===== src/rtl/fft_pkg.sv =====
// Shared types and constants for the FFT peak detector.
// FFT_PEAK_ENERGY_EN adds a frame-energy field to the result struct.
package fft_pkg;

  localparam int MAG_W       = 21;
  localparam int FFT_LEN_DEF = 1024;
  // Widest bin index the result struct can carry (FFT_LEN up to 65536).
  localparam int BIN_W_MAX   = 16;

  typedef enum logic [1:0] {
    IDLE,
    ACCUM,
    FLUSH
  } peak_state_t;

  typedef struct packed {
    logic [MAG_W-1:0]           mag;
    logic [BIN_W_MAX-1:0]       bin;
`ifdef FFT_PEAK_ENERGY_EN
    logic [MAG_W+BIN_W_MAX-1:0] energy;
`endif
  } peak_result_t;

endpackage


===== src/rtl/fft_peak_detector.sv =====
// Per-frame peak search over streamed FFT magnitudes with a valid/ready result register.
// Optional FFT_PEAK_ENERGY_EN adds the frame_energy output (sum of searched bins).
module fft_peak_detector
  import fft_pkg::*;
#(
  parameter int FFT_LEN    = FFT_LEN_DEF,
  parameter int SEARCH_LEN = 512,
  parameter int SKIP_DC    = 1
) (
  input  logic                       clk,
  input  logic                       rst_n,
  input  logic [MAG_W-1:0]           mag_in,
  input  logic                       mag_valid,
  input  logic                       mag_sop,
  output logic [MAG_W-1:0]           peak_mag,
  output logic [$clog2(FFT_LEN)-1:0] peak_bin,
  output logic                       peak_valid,
  input  logic                       peak_ready,
  output logic                       sync_err,
`ifdef FFT_PEAK_ENERGY_EN
  output logic [MAG_W+$clog2(FFT_LEN)-1:0] frame_energy,
`endif
  output logic                       overrun
);

  localparam int BIN_W    = $clog2(FFT_LEN);
  localparam int ENERGY_W = MAG_W + BIN_W;
  localparam logic [BIN_W-1:0] LAST_BIN   = BIN_W'(FFT_LEN - 1);
  localparam logic [BIN_W:0]   SEARCH_LIM = (BIN_W+1)'(SEARCH_LEN);
  // With DC skipped, an all-zero frame reports the first searched bin.
  localparam logic [BIN_W-1:0] INIT_IDX   = (SKIP_DC != 0) ? BIN_W'(1) : '0;

  peak_state_t      state_q, state_d;
  logic [BIN_W-1:0] cnt_q, cnt_d;
  logic [BIN_W-1:0] idx_q, idx_d;
  logic [MAG_W-1:0] max_q, max_d;
  peak_result_t     res_q, res_d, cur;
  logic             peak_valid_q, peak_valid_d;
  logic             sync_err_q, sync_err_d;
  logic             overrun_q, overrun_d;
`ifdef FFT_PEAK_ENERGY_EN
  logic [ENERGY_W-1:0] energy_q, energy_d, base_en;
`endif

  logic             start, take, searched;
  logic [BIN_W-1:0] bin, base_idx;
  logic [MAG_W-1:0] base_max;

  always_comb begin
    cur     = '0;
    cur.mag = max_q;
    cur.bin = BIN_W_MAX'(idx_q);
`ifdef FFT_PEAK_ENERGY_EN
    cur.energy = (MAG_W+BIN_W_MAX)'(energy_q);
`endif
  end

  always_comb begin
    state_d      = state_q;
    cnt_d        = cnt_q;
    idx_d        = idx_q;
    max_d        = max_q;
    res_d        = res_q;
    peak_valid_d = peak_valid_q & ~peak_ready;
    sync_err_d   = 1'b0;
    overrun_d    = overrun_q;
    start        = 1'b0;
    take         = 1'b0;
    bin          = '0;
    base_idx     = '0;
    base_max     = '0;
    searched     = 1'b0;
`ifdef FFT_PEAK_ENERGY_EN
    energy_d     = energy_q;
    base_en      = '0;
`endif

    case (state_q)
      IDLE: begin
        if (mag_valid && mag_sop) begin
          start   = 1'b1;
          state_d = ACCUM;
        end
      end
      ACCUM: begin
        if (mag_valid) begin
          take = 1'b1;
          if (mag_sop) begin
            start      = 1'b1;
            sync_err_d = 1'b1;
          end else if (cnt_q == LAST_BIN) begin
            state_d = FLUSH;
          end
        end
      end
      FLUSH: begin
        if (!peak_valid_q || peak_ready) begin
          res_d        = cur;
          peak_valid_d = 1'b1;
        end else begin
          overrun_d = 1'b1;
        end
        // A new frame may start right here so back-to-back frames lose no beat.
        if (mag_valid && mag_sop) begin
          start   = 1'b1;
          state_d = ACCUM;
        end else begin
          state_d = IDLE;
        end
      end
      default: state_d = IDLE;
    endcase

    if (start || take) begin
      bin      = start ? '0 : cnt_q;
      base_max = start ? '0 : max_q;
      base_idx = start ? INIT_IDX : idx_q;
      searched = ({1'b0, bin} < SEARCH_LIM) && !((SKIP_DC != 0) && (bin == '0));
      if (searched && (mag_in > base_max)) begin
        max_d = mag_in;
        idx_d = bin;
      end else begin
        max_d = base_max;
        idx_d = base_idx;
      end
`ifdef FFT_PEAK_ENERGY_EN
      base_en  = start ? '0 : energy_q;
      energy_d = base_en + (searched ? ENERGY_W'(mag_in) : '0);
`endif
      cnt_d = (bin == LAST_BIN) ? '0 : bin + 1'b1;
    end
  end

  always_ff @(posedge clk or negedge rst_n) begin
    if (!rst_n) begin
      state_q      <= IDLE;
      cnt_q        <= '0;
      idx_q        <= '0;
      max_q        <= '0;
      res_q        <= '0;
      peak_valid_q <= 1'b0;
      sync_err_q   <= 1'b0;
      overrun_q    <= 1'b0;
`ifdef FFT_PEAK_ENERGY_EN
      energy_q     <= '0;
`endif
    end else begin
      state_q      <= state_d;
      cnt_q        <= cnt_d;
      idx_q        <= idx_d;
      max_q        <= max_d;
      res_q        <= res_d;
      peak_valid_q <= peak_valid_d;
      sync_err_q   <= sync_err_d;
      overrun_q    <= overrun_d;
`ifdef FFT_PEAK_ENERGY_EN
      energy_q     <= energy_d;
`endif
    end
  end

  assign peak_mag   = res_q.mag;
  assign peak_bin   = res_q.bin[BIN_W-1:0];
  assign peak_valid = peak_valid_q;
  assign sync_err   = sync_err_q;
  assign overrun    = overrun_q;
`ifdef FFT_PEAK_ENERGY_EN
  assign frame_energy = res_q.energy[ENERGY_W-1:0];
`endif

endmodule


===== config.mk =====
export PLATFORM = ihp-sg13g2
export DESIGN_NAME = fft_peak_detector
export DESIGN_NICKNAME = d
export VERILOG_FILES = /design/src/rtl/fft_pkg.sv /design/src/rtl/fft_peak_detector.sv
export SDC_FILE = /design/constraint.sdc
export NUM_CORES = 1
export LEC_CHECK = 0
export ABC_AREA = 1
export BUFFER_PORTS_ARGS = -buffer_cell sg13g2_buf_2
export CAP_MARGIN = 0
export CORE_UTILIZATION = 51
export DETAILED_ROUTE_END_ITERATION = 10
export GPL_ROUTABILITY_DRIVEN = 0
export GPL_TIMING_DRIVEN = 0
export PLACE_DENSITY = 0.8
export SLEW_MARGIN = 30
export SYNTH_ARGS = -nofsm -noshare
export SYNTH_HDL_FRONTEND = slang
export SYNTH_SLANG_ARGS = --single-unit

===== constraint.sdc =====
create_clock -name clk -period 3.1 [get_ports clk]
set_input_delay 0.31 -clock clk [delete_from_list [all_inputs] [get_ports clk]]
set_output_delay 0.31 -clock clk [all_outputs]
set_load 0.02 [all_outputs]

==> metrics.md <==
| Metric | Value |
|---|---|
| Status | finished, violations left |
| Failing checks | max-fanout violations |
| Gr usage total | 8.50% |
| Max transition margin | 88.4% |
| Share of cells above drive strength 1 | 20.6% |
| Ports | 60 |
| Critical Path RT | 3.32 ns |
| Most frequent cells in the layout | nand2_1, dfrbpq_1, inv_1 |
| Largest net degree at the start of global routing | 17 |
| CP Launch Type | flip-flop |
| Syn_nets | 526 |
| FP Rows | 31 |
| RR Endpoint | max_q[3] |
| First-pass GRT wire length | 23300 um |
| Gr ovfl total | 0 |
| Hold Fails Final Rpt | 0 |
| Power Density | 369 nW/um^2 |
| Crit path kind | flip-flop to flip-flop |
| Final Cycle Share | 86.9% |
| Setup crit end kind | flip-flop |
| LEAKAGE | 387 nW |
| R2r setup slk | 0.41 ns |
| Pre-CTS setup slack | 0.147 ns |
| Die area | 24400 um^2 |
| Nets | 636 |
| TritonCTS Sinks | 75 |
| Initial Utilization | 53.0% |
| DIE HEIGHT | 156 um |
| HPWL after detailed placement | 11400 um |
| Number of max-cap violations | 0 |
| Warnings from Yosys | 1 |
| Mapped Cells | 500 |
| Top_reg_cell synth | dfrbpq_1 |
| Final ANT Viol Nets | 0 |
| Post-DR vias/cell | 5.74 |
| Ant diodes | 0 |
| Routed vias | 3520 |
| Top cell type's share of synthesized area | 49.1% |
| Worst vdd ir | 13400 uV |
| RSZ-0062 raised after global routing | no |
| Post-synth cell types | 32 |
| Postcts setup bufs | 0 |
| Hold Path Depth | 3 |
| CP max FO | 8 |
| Sequential area share after synthesis | 49.1% |
| Mapped Area | 7480 um^2 |
| Hold crit path type | input port to flip-flop |
| Post-synth top area cell | dfrbpq_1 |
| CTS resizes | 0 |
| CTS tree | done |
| Commonest non-fill, non-tap cell in the layout | nand2_1 |
| Die width | 156 um |
| CTS HTree Levels | 4 |
| Area growth, synth to finish | 15.9% |
| Multi-input logic area | 3190 um^2 |
| Worst Skew | 0.00413 ns |
| FMAX | 371 MHz |
| PnR worst setup slack | 0.406 ns |
| Clock Latency Late Sink | 0.34 ns |
| WL Metal4 | 477 um |
| Fill cells | 766 |
| Worst Tran Pin Value | 0.290 ns |
| Sequential Area | 3670 um^2 |
| DR pass1 iterations | 4 |
| Worst-path clk slew | 0.03 ns |
| Clk buf depth | 2 |
| Sum Neg Setup Slack | 0 ns |
| Worst hold start | mag_sop |
| Cts hold-fix bufs | 0 |
| Data arrival, critical path | 2.92 ns |
| Cts bufs inserted | 17 |
| Max-fanout violation count | 1 |
| Worst reg2reg path depth | 21 |
| Core Area | 14100 um^2 |
| Wire length on Metal2 | 7500 um |
| Ranking of synthesized cells by area | dfrbpq_1, nand2_1, nand3_1 |
| Vias in the first global route | 3703 |
| Fin. max-slew vios | 0 |
| Hold Path End | sync_err |
| IO Port Bufs | 58 |
| First DRT Iteration DRCs | 230 |
| Final setup vio count | 0 |
| Final wirelength | 14500 um |
| Initial antenna violation count | 0 |
| Post-layout min period | 2.69 ns |
| Tapcell Cnt | 0 |
| Flops & latches, synth | 75 |
| Worst reg2reg startpoint | state_q[0] |
| CTS root buffer | buf_4 |
| Syn_area_per_cell | 15.0 um^2 |
| WL per Instance | 23.6 um |
| Metal3 routed WL | 6490 um |
| DRC violations left | 0 |
-- synthesized netlist by cell type, types with 2 or more instances --
master / instances
a22oi_1: 3
nand3_1: 63
buf_8: 5
dfrbpq_1: 75
inv_1: 59
nand4_1: 3
a21oi_1: 11
nand2_2: 29
nand2b_1: 7
nand2_1: 110
buf_2: 4
nor2_2: 2
nor2b_1: 4
nor3_1: 10
xnor2_1: 6
buf_4: 2
mux2_1: 22
nor3_2: 4
nand3b_1: 2
o21ai_1: 18
nor2_1: 38
xor2_1: 2
buf_1: 12
-- layer usage --
metal	vias up	global-route usage [%]	part of all wire, %
Metal1	1872	-	-
Metal2	1564	20.9	52
Metal3	84	13.7	45
Metal4	0	0.188	3.3
Metal5	-	0	0
-- worst max-delay path, stage by stage (launching register included) --
cell,delay (ns)
dfrbpq_1,0.22
a21oi_2,0.10
buf_1,0.21
inv_4,0.06
buf_8,0.08
buf_2,0.16
buf_8,0.11
buf_1,0.20
nand2_1,0.16
a22oi_1,0.13
or2_1,0.10
a21oi_1,0.06
nor3_1,0.12
nand2_1,0.10
nand2_2,0.04
nand2_2,0.09
nand2_2,0.10
buf_8,0.10
buf_1,0.25
nand2_2,0.08
nand3_1,0.06
nand2_1,0.05
-- how the worst max path moves through the flow --
stage | start | to | slack [ns] | cells after the start
4_1_cts | state_q[0] | max_q[4] | 0.27 | 21
3_5_place_dp | mag_valid | max_q[9] | 0.15 | 23
6_report | state_q[0] | max_q[3] | 0.41 | 21
2_1_floorplan | mag_valid | max_q[15] | 1.32 | 18
5_1_grt | state_q[1] | max_q[6] | 0.13 | 21
3_3_place_gp | mag_valid | idx_q[0] | 0.96 | 18
-- power breakdown --
| part | switching (mW) | internal, mW |
|---|---|---|
| Sequential | 0.0813 | 1.58 |
| Combinational | 0.545 | 0.341 |
| Clock | 0.259 | 0.394 |
-- sequential cells by signal, summed over array words and instances (netlist names) --
signal,flops
cnt_q,10
idx_q,9
max_q,21
overrun,1
peak_bin,9
peak_mag,21
peak_valid,1
state_q,2
sync_err,1
-- cell families (layout without fill, tap and decap cells) --
kind of cell    count (synthesis)  in the layout  share of synthesized area (%)
buf+inv                        84            197                           8.15
xor+xnor                        8              8                           1.55
other cells                     1              1                         0.0970
simple gates                  277            277                           31.6
flops                          75             75                           49.1
compound gates                 33             33                           4.15
mux                            22             22                           5.34
-- area by class of cell --
type                            instances  share of cell area [%]
Timing Repair Buffer                   91                    8.86
Clock buffer                           17                    4.52
Inverter                               61                    3.92
Sequential cell                        75                    42.4
Multi-Input combinational cell        340                    36.8
Clock inverter                          5                   0.314
Tie cell                                1                  0.0838
Buffer                                 23                    3.12
-- stage by stage --
stage	utilization, %	hold slack [ns]	area (um^2)	instances	total power, mW
2_1_floorplan	-	0.269	7480	500	2.29
3_3_place_gp	56.7	0.276	8010	558	2.47
3_5_place_dp	58.4	0.282	8240	591	2.54
4_1_cts	61.4	0.146	8660	613	3.20
5_1_grt	61.4	0.135	8670	613	3.36
6_report	61.4	0.158	8670	613	3.20
(Power assumes the default switching activity.)
